`config.mk`:
```
export PLATFORM = ihp-sg13g2
export DESIGN_NAME = alu_addsub_serial
export DESIGN_NICKNAME = d
export VERILOG_FILES = /design/src/rtl/alu_addsub_serial.sv
export SDC_FILE = /design/constraint.sdc
export NUM_CORES = 1
export LEC_CHECK = 0
export ABC_AREA = 1
export BUFFER_PORTS_ARGS = -buffer_cell sg13g2_buf_2
export CAP_MARGIN = 20
export CORE_UTILIZATION = 57
export DETAILED_ROUTE_END_ITERATION = 8
export PLACE_DENSITY = 0.81
export SYNTH_ARGS = -nofsm -noshare
export SYNTH_HDL_FRONTEND = slang
export SYNTH_SLANG_ARGS = --single-unit
export TNS_END_PERCENT = 1
```
`constraint.sdc`:
```
create_clock -name clk -period 2.28 [get_ports clk]
set_clock_uncertainty 0.05 [all_clocks]
set_input_delay 0.114 -clock clk [delete_from_list [all_inputs] [get_ports clk]]
set_output_delay 0.114 -clock clk [all_outputs]
set_load 0.02 [all_outputs]
```
`src/rtl/alu_addsub_serial.sv`:
```
// Serial add/subtract unit: a WIDTH-bit operation is processed SLICE bits per clock
// through one ripple slice and a carry register, producing result plus OF/CF/ZF/SF/PF.
module alu_addsub_serial #(
    parameter int WIDTH = 16,
    parameter int SLICE = 4
) (
    input  logic             clk,
    input  logic             rst_n,
    input  logic             start_i,
    input  logic             ctrl_i,
    input  logic             cin_i,
    input  logic [WIDTH-1:0] a_i,
    input  logic [WIDTH-1:0] b_i,
    output logic             ready_o,
    output logic             done_o,
    output logic [WIDTH-1:0] s_o,
    output logic             of_o,
    output logic             cf_o,
    output logic             zf_o,
    output logic             sf_o,
    output logic             pf_o,
    output logic             state_o
);

    localparam int N  = WIDTH / SLICE;
    localparam int KW = (N > 1) ? $clog2(N) : 1;
    localparam logic [KW-1:0] K_LAST = KW'(N - 1);

    typedef enum logic {
        IDLE = 1'b0,
        RUN  = 1'b1
    } state_t;

    state_t           state_q;
    logic [WIDTH-1:0] a_q;
    logic [WIDTH-1:0] bc_q;     // B already inverted for subtract
    logic             sub_q;
    logic             carry_q;
    logic [KW-1:0]    k_q;
    logic [WIDTH-1:0] res_q;
    logic [WIDTH-1:0] s_q;
    logic             done_q;
    logic             of_q, cf_q, zf_q, sf_q, pf_q;

    logic [SLICE-1:0] a_sl, b_sl, sum;
    logic             c_out, c_msb;
    logic [WIDTH-1:0] res_d;

    always_comb begin
        a_sl  = a_q[k_q*SLICE +: SLICE];
        b_sl  = bc_q[k_q*SLICE +: SLICE];
        {c_out, sum} = {1'b0, a_sl} + {1'b0, b_sl} + {{SLICE{1'b0}}, carry_q};
        // Carry into the slice MSB recovered from its sum bit and operand bits.
        c_msb = sum[SLICE-1] ^ a_sl[SLICE-1] ^ b_sl[SLICE-1];
        res_d = res_q;
        res_d[k_q*SLICE +: SLICE] = sum;
    end

    always_ff @(posedge clk or negedge rst_n) begin
        if (!rst_n) begin
            state_q <= IDLE;
            a_q     <= '0;
            bc_q    <= '0;
            sub_q   <= 1'b0;
            carry_q <= 1'b0;
            k_q     <= '0;
            res_q   <= '0;
            s_q     <= '0;
            done_q  <= 1'b0;
            of_q    <= 1'b0;
            cf_q    <= 1'b0;
            zf_q    <= 1'b1;
            sf_q    <= 1'b0;
            pf_q    <= 1'b0;
        end else begin
            done_q <= 1'b0;
            case (state_q)
                IDLE: begin
                    if (start_i) begin
                        a_q     <= a_i;
                        bc_q    <= ctrl_i ? ~b_i : b_i;
                        sub_q   <= ctrl_i;
                        // Subtract carries in ~cin; add carries in cin.
                        carry_q <= ctrl_i ^ cin_i;
                        k_q     <= '0;
                        state_q <= RUN;
                    end
                end
                RUN: begin
                    res_q   <= res_d;
                    carry_q <= c_out;
                    k_q     <= k_q + 1'b1;
                    if (k_q == K_LAST) begin
                        s_q     <= res_d;
                        of_q    <= c_msb ^ c_out;
                        cf_q    <= sub_q ? ~c_out : c_out;
                        zf_q    <= ~|res_d;
                        sf_q    <= res_d[WIDTH-1];
                        pf_q    <= ^res_d;
                        done_q  <= 1'b1;
                        state_q <= IDLE;
                    end
                end
                default: state_q <= IDLE;
            endcase
        end
    end

    assign ready_o = (state_q == IDLE);
    assign done_o  = done_q;
    assign s_o     = s_q;
    assign of_o    = of_q;
    assign cf_o    = cf_q;
    assign zf_o    = zf_q;
    assign sf_o    = sf_q;
    assign pf_o    = pf_q;
    assign state_o = state_q;

endmodule

```
==> metrics.cfg, run 1 <==
[run_status]
outcome=complete, but fails checks
failed_checks=max-fanout violations

[synthesis]
synth_area_leaders=dfrbpq_1 (51%), nand2_1 (6.8%), a21oi_1 (6.0%)
synth_ff_type=dfrbpq_1
syn-instance-count=453
synthMostInstantiatedCell=dfrbpq_1
synth-seq-cells=74
yosys-top-cells-count=dfrbpq_1 (74), nand2_1 (67), nor2_1 (55)
synth_top_area_share_pct=50.7
yosysUniqueCellTypes=29
synth_area_um2=7150
syn_avg_cell_area_um2=15.8
yosysWarnings=1
syn_nets=490
yosysTopAreaCell=dfrbpq_1
ys_seq_area_share_pct=50.7

[layout]
area_delta_synth_final_pct=25.4
n_antenna_cell=0
instances_no_fill=610
final_area_um2=8970
post-route-util_pct=73.5
nNetsFinal=643
layout-drive-gt1-share_pct=19.2

[routing]
metal2_length_um=7720
wirelength_um=14300
vias=3629
drtPass1Iterations=4
wl_per_cell_um=23.5
antenna_left=0
avgViaCountPerCell=5.95
highest_layer=Metal5
drc=0
drt_iter0_drc=307
routed-wl-metal4_um=1090
dr_wl_metal3_um=5510

[global_route]
overflow=0
grt_pass1_vias=3517
antenna_found_initial=0
grt_pass1_wl_um=22600
track_usage_pct=9.19
grt_max_degree=17

[clocking]
cts.sinks=74
clk_latency_ns=0.33
cts.reportedPaths.clkPinSlew_ns=0.03
clock_path_buffers=2
cts_tree=done
cts-root-buf=buf_4
htree_levels=4
numCtsBuffers=17

[floorplanning]
io_pins=61
start_util_pct=58.6
chipWidth_um=147
fp.dieH_um=147
dieArea_um2=21600
rows=29
core_area_um2=12200
tap_cells=0

[placement]
dpl_cell_area_um2=7740
io_buffers=60
place_inst=529
dp_slack_ns=0.0363
dpl.hpwl_um=10100
place_congestion=0.515

[critical_path]
crit_path_cell_trace=inv_8, nor2_2, buf_1, buf_1, a221oi_1, nand2_1, nand2_1, inv_1, nand3_1, buf_2, nand3_1, nand3_1, nand2_2, nand2_1, nand2_1, nand2_1, nand2_1, nand2_1, nand3_1, nand2_1
regToRegEndpoint=pf_o
cp_top_family=simple AND/OR/NAND/NOR gates
critPathMaxStageDelay_ns=0.25
worstSetupPathType=register to register
end_kind=register
critPathArrivalTime_ns=2.31
cp-startpoint=k_q[1]
start_kind=register
reg2reg_slack_ns=0.13
reg2reg_depth=20
cpMostUsedCell=nand2_1
path_buf_inv=5
required_ns=2.44
cpMaxStageDelayCell=dfrbpq_2
path_max_fanout=7
r2r-start=k_q[1]

[worst_hold_path]
hold_class=input port to register
min_to=sub_q
hold_start=ctrl_i
whs_path_depth=4

[timing]
relSlewSlack_pct=85.9
max_freq_mhz=465
maxSlewViolCount=0
fin_crit_sh_pct=94.3
worstMarginPinSlew_ns=0.354
fin_crit_ns=2.15
setup_viol=0
final-hold-violation-count=0
fin_ws_ns=0.131
drv_fanout=1

[run]
drv_cap=0

## registers in the layout, summed over array words and instances (netlist names), 2 cells and up
register / flops
a_q: 16
res_q: 16
s_o: 16
k_q: 2
bc_q: 16
## kinds of logic after synthesis
group,synth area share [%]
buffers and inverters,6.67
DFF,50.7
AOI/OAI and AO/OA,10.4
muxes,4.31
and+or+nand+nor,22.1
xor gates and xnor gates,5.88
## worst min-delay path: cells and delay by family
kind / cells / cell delay (ns)
AOI/OAI and AO/OA: 1 / 0.07
buffers and inverters: 3 / 0.35
## cell type report
| class | count | area [um^2] |
|---|---|---|
| Clock inverter | 6 | 32.7 |
| Inverter | 39 | 236 |
| Sequential cell | 74 | 3630 |
| Multi-Input combinational cell | 318 | 3070 |
| Fill cell | 544 | 3230 |
| Timing Repair Buffer | 156 | 1610 |
| Clock buffer | 17 | 392 |
## metal layers
| layer | global-route usage (%) | vias to the layer above |
|---|---|---|
| Metal1 | - | 1848 |
| Metal3 | 12.6 | 165 |
| Metal2 | 25.2 | 1612 |
| Metal5 | 0 | - |
| Metal4 | 0.641 | 4 |
## through the flow
stage                     setup TNS, ns  hold WS (ns)
after floorplan                       0         0.161
after global placement                0         0.224
after detailed placement              0         0.239
after CTS                             0         0.176
after global routing            -0.0242         0.191
final                                 0         0.200
## what timing repair did
action                                  CTS  global route
hold endpoints to repair                 38             0
hold buffers                             38             0
gates resized for setup                   0             8
endpoints found under the setup margin    0             1
setup buffers                             0            20
## how the worst max path moves through the flow
stage                     endpoint  cells after the start
after floorplan               pf_o                     18
after CTS                     pf_o                     19
final                         pf_o                     20
after detailed placement      pf_o                     19
after global routing          pf_o                     20
after global placement        pf_o                     18
## cell usage in the layout, fill, tap and decap left out, types with 2 or more instances in the layout
| cell | n |
|---|---|
| buf_2 | 67 |
| nand2b_1 | 6 |
| nor2b_2 | 5 |
| nand2_2 | 8 |
| nand3b_1 | 2 |
| a21oi_1 | 45 |
| dlygate4sd3_1 | 38 |
| xor2_1 | 7 |
| inv_1 | 40 |
| inv_2 | 3 |
| nor3_1 | 2 |
| nor2_1 | 54 |
| a22oi_1 | 6 |
| nand3_1 | 38 |
| a21oi_2 | 4 |
| dfrbpq_2 | 2 |
| o21ai_1 | 23 |
| nor2_2 | 8 |
| nand2_1 | 67 |
| buf_8 | 17 |
| xnor2_1 | 22 |
| buf_1 | 50 |
| dfrbpq_1 | 72 |
| mux2_1 | 17 |
| or2_1 | 2 |
Power of run 1 is not shown: default switching activity piles up to over one toggle a cycle in this logic, so the estimate is an artifact.
==> run 2, diff against run 1 <==
clock period = 2.4 ns   (was 2.28 ns; I/O delays follow)
==> run 2 against run 1 <==
Net effect:
- the run still ends with max-fanout violations unresolved
- clock-buffer cell count stayed put
- largest cell class unchanged
- register-to-register slack hardly changed
- sequential cell count stayed put
- hold slack worse by 0.014 ns
- die area stayed put
==> metrics.cfg, run 2 (same netlist as run 1, synthesis figures left out) <==
[run]
drv_cap=0  ; unchanged

[placement]
dp_slack_ns=0.143  ; +0.107 ns
io_buffers=60  ; unchanged
place_inst=529  ; unchanged
place_congestion=0.509  ; -1.2%
dpl.hpwl_um=10100  ; about the same

[timing]
drv_fanout=1  ; unchanged
maxSlewViolCount=0  ; unchanged
final-hold-violation-count=0  ; unchanged
relSlewSlack_pct=86.8  ; +0.91 points
setup_viol=0  ; unchanged
fin_ws_ns=0.138  ; +0.00688 ns
hold_slack_ns=0.186  ; -0.0139 ns
fin_crit_sh_pct=94.3  ; about the same
fin_crit_ns=2.26  ; +0.113 ns
worstMarginPinSlew_ns=0.331  ; -0.0227 ns
max_freq_mhz=442  ; -5.0%

[clocking]
cts_tree=done
cts.reportedPaths.clkPinSlew_ns=0.04  ; about the same
numCtsBuffers=17  ; unchanged
cts-root-buf=buf_4
htree_levels=4  ; unchanged
clock_path_buffers=2  ; unchanged
cts.sinks=74  ; unchanged
clk_latency_ns=0.34  ; about the same

[routing]
wirelength_um=14300  ; -0.23%
antenna_left=0  ; unchanged
metal2_length_um=7940  ; +2.8%
routed-wl-metal4_um=744  ; -31%
drtPass1Iterations=4  ; unchanged
drc=0  ; unchanged
drt_iter0_drc=238  ; -22%
vias=3615  ; -0.39%
avgViaCountPerCell=5.91  ; -0.71%
wl_per_cell_um=23.4  ; -0.56%
dr_wl_metal3_um=5620  ; +2.1%

[critical_path]
crit_path_end=pf_o
r2r-start=k_q[0]
start_kind=register
path_max_fanout=7  ; unchanged
required_ns=2.57  ; +0.13 ns
worstSetupPathType=register to register
cp-startpoint=k_q[0]
critPathArrivalTime_ns=2.44  ; +0.13 ns
regToRegEndpoint=pf_o
reg2reg_depth=20  ; unchanged
end_kind=register
reg2reg_slack_ns=0.14  ; about the same

[layout]
area_delta_synth_final_pct=25.2
final_cell_mix=dfrbpq_1 (72), nand2_1 (67), buf_2 (62)
n_antenna_cell=0  ; unchanged
layout-drive-gt1-share_pct=17.6  ; -1.5 points
nNetsFinal=645  ; +0.31%
instances_no_fill=612  ; +0.33%
final_common_cell=dfrbpq_1

[global_route]
overflow=0  ; unchanged
grt_max_degree=17  ; unchanged
grt_pass1_vias=3512  ; -0.14%
track_usage_pct=9.20  ; +0.014 points
antenna_found_initial=0  ; unchanged
grt_pass1_wl_um=22500  ; -0.57%

[worst_hold_path]
hold_class=input port to register
whs_path_depth=4  ; unchanged

[run_status]
failed_checks=max-fanout violations
outcome=complete, but fails checks

[floorplanning]
chipWidth_um=147  ; unchanged
core_area_um2=12200  ; unchanged
rows=29  ; unchanged
tap_cells=0  ; unchanged
fp.dieH_um=147  ; unchanged
io_pins=61  ; unchanged
dieArea_um2=21600  ; unchanged
start_util_pct=58.6  ; unchanged

-- run 2: cell types whose count changed in the layout (fill, tap and decap cells not counted), moves of 2 or more --
| cell | delta |
|---|---|
| a21oi_2 | -2 |
| a21oi_1 | +2 |
| buf_1 | +7 |
| buf_2 | -5 |
-- run 2: critical path: stages (launching register included) --
cell      delay [ns]
dfrbpq_2        0.22
buf_2           0.13
nor2_2          0.15
nand2_1         0.08
o21ai_1         0.06
nor2_2          0.06
xnor2_1         0.14
nor2_2          0.08
nor2b_2         0.06
xor2_1          0.30
nor2_1          0.12
nor2b_2         0.09
nand3_1         0.16
nand2_2         0.07
nand2_1         0.06
nand2_1         0.07
nand2_1         0.06
nand2_1         0.05
nand2_1         0.05
nand3_1         0.04
nand2_1         0.04
-- run 2: repair_timing --
action,CTS,global route
endpoints found under the setup margin,0,1
resized for setup,0,4
hold buffers,38,0
endpoints found under the hold margin,38,0
setup buffers,0,22
-- run 2: worst min path at each step --
stage                     endpoint  slack, ns    from
after floorplan             a_q[0]       0.17   rst_n
after global placement      s_o[0]       0.23  s_o[0]
after detailed placement    s_o[0]       0.23  s_o[0]
after CTS                    sub_q       0.16  ctrl_i
after global routing         sub_q       0.20  ctrl_i
final                        sub_q       0.19  ctrl_i
-- run 2: metrics by stage --
| stage | TNS [ns] | util (%) | area, um^2 |
|---|---|---|---|
| after detailed placement | 0 | 63.3 | 7730 |
| final | 0 | 73.4 | 8950 |
| after global routing | -0.0491 | 73.4 | 8950 |
| after CTS | 0 | 71.9 | 8780 |
| after global placement | 0 | 63.3 | 7730 |
| after floorplan | 0 | - | 7150 |
-- run 2: final cells by class --
cell class / instances / area (um^2)
Fill cell: 531 / 3250
Multi-Input combinational cell: 318 / 3060
Clock inverter: 6 / 32.7
Sequential cell: 74 / 3630
Timing Repair Buffer: 158 / 1610
Clock buffer: 17 / 392
Inverter: 39 / 234
-- run 2: per-layer routing --
layer   part of all wire (%)  GRT usage (%)
Metal5                 0.042              0
Metal4                   5.2          0.385
Metal3                    39           13.2
Metal2                    55           24.6
Power of run 2 is left out for the same reason.
==> run 3, diff against run 2 <==
RECOVER_POWER = 100   (was not set)
==> run 3 against run 2 <==
Net effect:
- the run still ends with max-fanout violations unresolved
- sequential share of layout area rose by 0.21 points
- via count decreased by 0.22%
- hold slack better by 0.0030 ns
- first-iteration DRC count fell by 12%
- core utilization is 0.39 points lower
- worst setup slack gained 0.013 ns
- maximum frequency increased by 0.59%
- design area fell by 0.53%
- non-clock buffer count unchanged
- wire length fell by 0.48%
==> metrics.cfg, run 3 (same netlist as run 1, synthesis figures left out) <==
[run_status]
outcome=complete, but fails checks
failed_checks=max-fanout violations

[clocking]
cts_tree=done
numCtsBuffers=17  ; unchanged
cts.sinks=74  ; unchanged
cts-root-buf=buf_4
htree_levels=4  ; unchanged
clock_path_buffers=2  ; unchanged
cts.reportedPaths.clkPinSlew_ns=0.04  ; about the same
clk_latency_ns=0.34  ; about the same

[critical_path]
cp-startpoint=k_q[0]
end_kind=register
regToRegEndpoint=pf_o
critPathArrivalTime_ns=2.42  ; -0.02 ns
worstSetupPathType=register to register
required_ns=2.57  ; about the same
r2r-start=k_q[0]
crit_path_end=pf_o
path_max_fanout=7  ; unchanged
start_kind=register
reg2reg_depth=20  ; unchanged
reg2reg_slack_ns=0.15  ; about the same

[placement]
dpl.hpwl_um=10100  ; unchanged
io_buffers=60  ; unchanged
dp_slack_ns=0.143  ; unchanged
place_congestion=0.509  ; unchanged

[layout]
nNetsFinal=645  ; unchanged
fillers=540  ; +1.7%
n_antenna_cell=0  ; unchanged
post-route-util_pct=73.0  ; -0.39 points
multi_input_area_um2=3060  ; unchanged
regArea_um2=3630  ; unchanged
layout-drive-gt1-share_pct=13.4  ; -4.2 points
area_delta_synth_final_pct=24.5
final_common_cell=buf_1
final_cell_mix=buf_1 (83), dfrbpq_1 (72), nand2_1 (67)

[timing]
worstMarginPinSlew_ns=0.332  ; +0.000726 ns
relSlewSlack_pct=86.8  ; about the same
fin_tns_setup_ns=0  ; unchanged
maxSlewViolCount=0  ; unchanged
max_freq_mhz=445  ; +0.59%
drv_fanout=1  ; unchanged
fin_crit_ns=2.25  ; -0.0134 ns
final-hold-violation-count=0  ; unchanged
fin_crit_sh_pct=93.7  ; -0.56 points
fin_ws_ns=0.151  ; +0.0134 ns
setup_viol=0  ; unchanged

[floorplanning]
chipWidth_um=147  ; unchanged
tap_cells=0  ; unchanged
core_area_um2=12200  ; unchanged
rows=29  ; unchanged
fp.dieH_um=147  ; unchanged
dieArea_um2=21600  ; unchanged
start_util_pct=58.6  ; unchanged
io_pins=61  ; unchanged

[global_route]
antenna_found_initial=0  ; unchanged
grt_pass1_vias=3512  ; unchanged
track_usage_pct=9.20  ; unchanged
grt_pass1_wl_um=22500  ; unchanged
overflow=0  ; unchanged
grt_max_degree=17  ; unchanged

[routing]
drc=0  ; unchanged
avgViaCountPerCell=5.89  ; -0.22%
drtPass1Iterations=4  ; unchanged
vias=3607  ; -0.22%
antenna_left=0  ; unchanged
drt_iter0_drc=210  ; -12%
wl_per_cell_um=23.3  ; -0.48%
wirelength_um=14200  ; -0.48%

[run]
drv_cap=0  ; unchanged

[worst_hold_path]
hold_class=input port to register

-- run 3: changes by cell type in the layout (fill, tap and decap cells not counted) --
cell | before | now
buf_1 | 57 | 83
buf_2 | 62 | 36
-- run 3: critical path, stage by stage, from the launching register on --
cell      delay [ns]
dfrbpq_2        0.22
buf_2           0.13
nor2_2          0.15
nand2_1         0.08
o21ai_1         0.06
nor2_2          0.06
xnor2_1         0.14
nor2_2          0.08
nor2b_2         0.06
xor2_1          0.30
nor2_1          0.12
nor2b_2         0.09
nand3_1         0.16
nand2_2         0.07
nand2_1         0.06
nand2_1         0.07
nand2_1         0.06
nand2_1         0.05
nand2_1         0.05
nand3_1         0.04
nand2_1         0.04
-- run 3: layer usage --
layer	routed length, um	track usage [%]	up-vias	share of wire [%]
Metal2	7920	24.6	1657	56
Metal3	5620	13.2	102	39
Metal1	-	-	1848	-
Metal4	702	0.385	0	4.9
Metal5	0	0	-	0
-- run 3: final cells by class --
cell class / instances / area share (%)
Sequential cell: 74 / 40.7
Inverter: 39 / 2.63
Clock buffer: 17 / 4.40
Clock inverter: 6 / 0.367
Multi-Input combinational cell: 318 / 34.3
Timing Repair Buffer: 158 / 17.6
-- run 3: worst min-delay path by stage --
| stage | startpoint | endpoint | slack (ns) | cells past startpoint |
|---|---|---|---|---|
| 4_1_cts | ctrl_i | sub_q | 0.16 | 4 |
| 3_3_place_gp | s_o[0] | s_o[0] | 0.23 | 2 |
| 3_5_place_dp | s_o[0] | s_o[0] | 0.23 | 2 |
| 6_report | ctrl_i | sub_q | 0.19 | 4 |
| 5_1_grt | ctrl_i | sub_q | 0.20 | 4 |
| 2_1_floorplan | rst_n | a_q[0] | 0.17 | 0 |
-- run 3: timing repair --
action / in CTS / in global routing
endpoints found under the hold margin: 38 / 0
hold buffers: 38 / 0
resized for setup: 0 / 4
setup endpoints to repair: 0 / 1
setup buffers: 0 / 22
-- run 3: stage by stage --
stage / cells / area, um^2 / hold WS, ns
after floorplan: 453 / 7150 / 0.167
after CTS: 590 / 8780 / 0.157
after global routing: 612 / 8910 / 0.196
after detailed placement: 529 / 7730 / 0.229
after global placement: 529 / 7730 / 0.227
final: 612 / 8910 / 0.189
Power of run 3 is left out for the same reason.
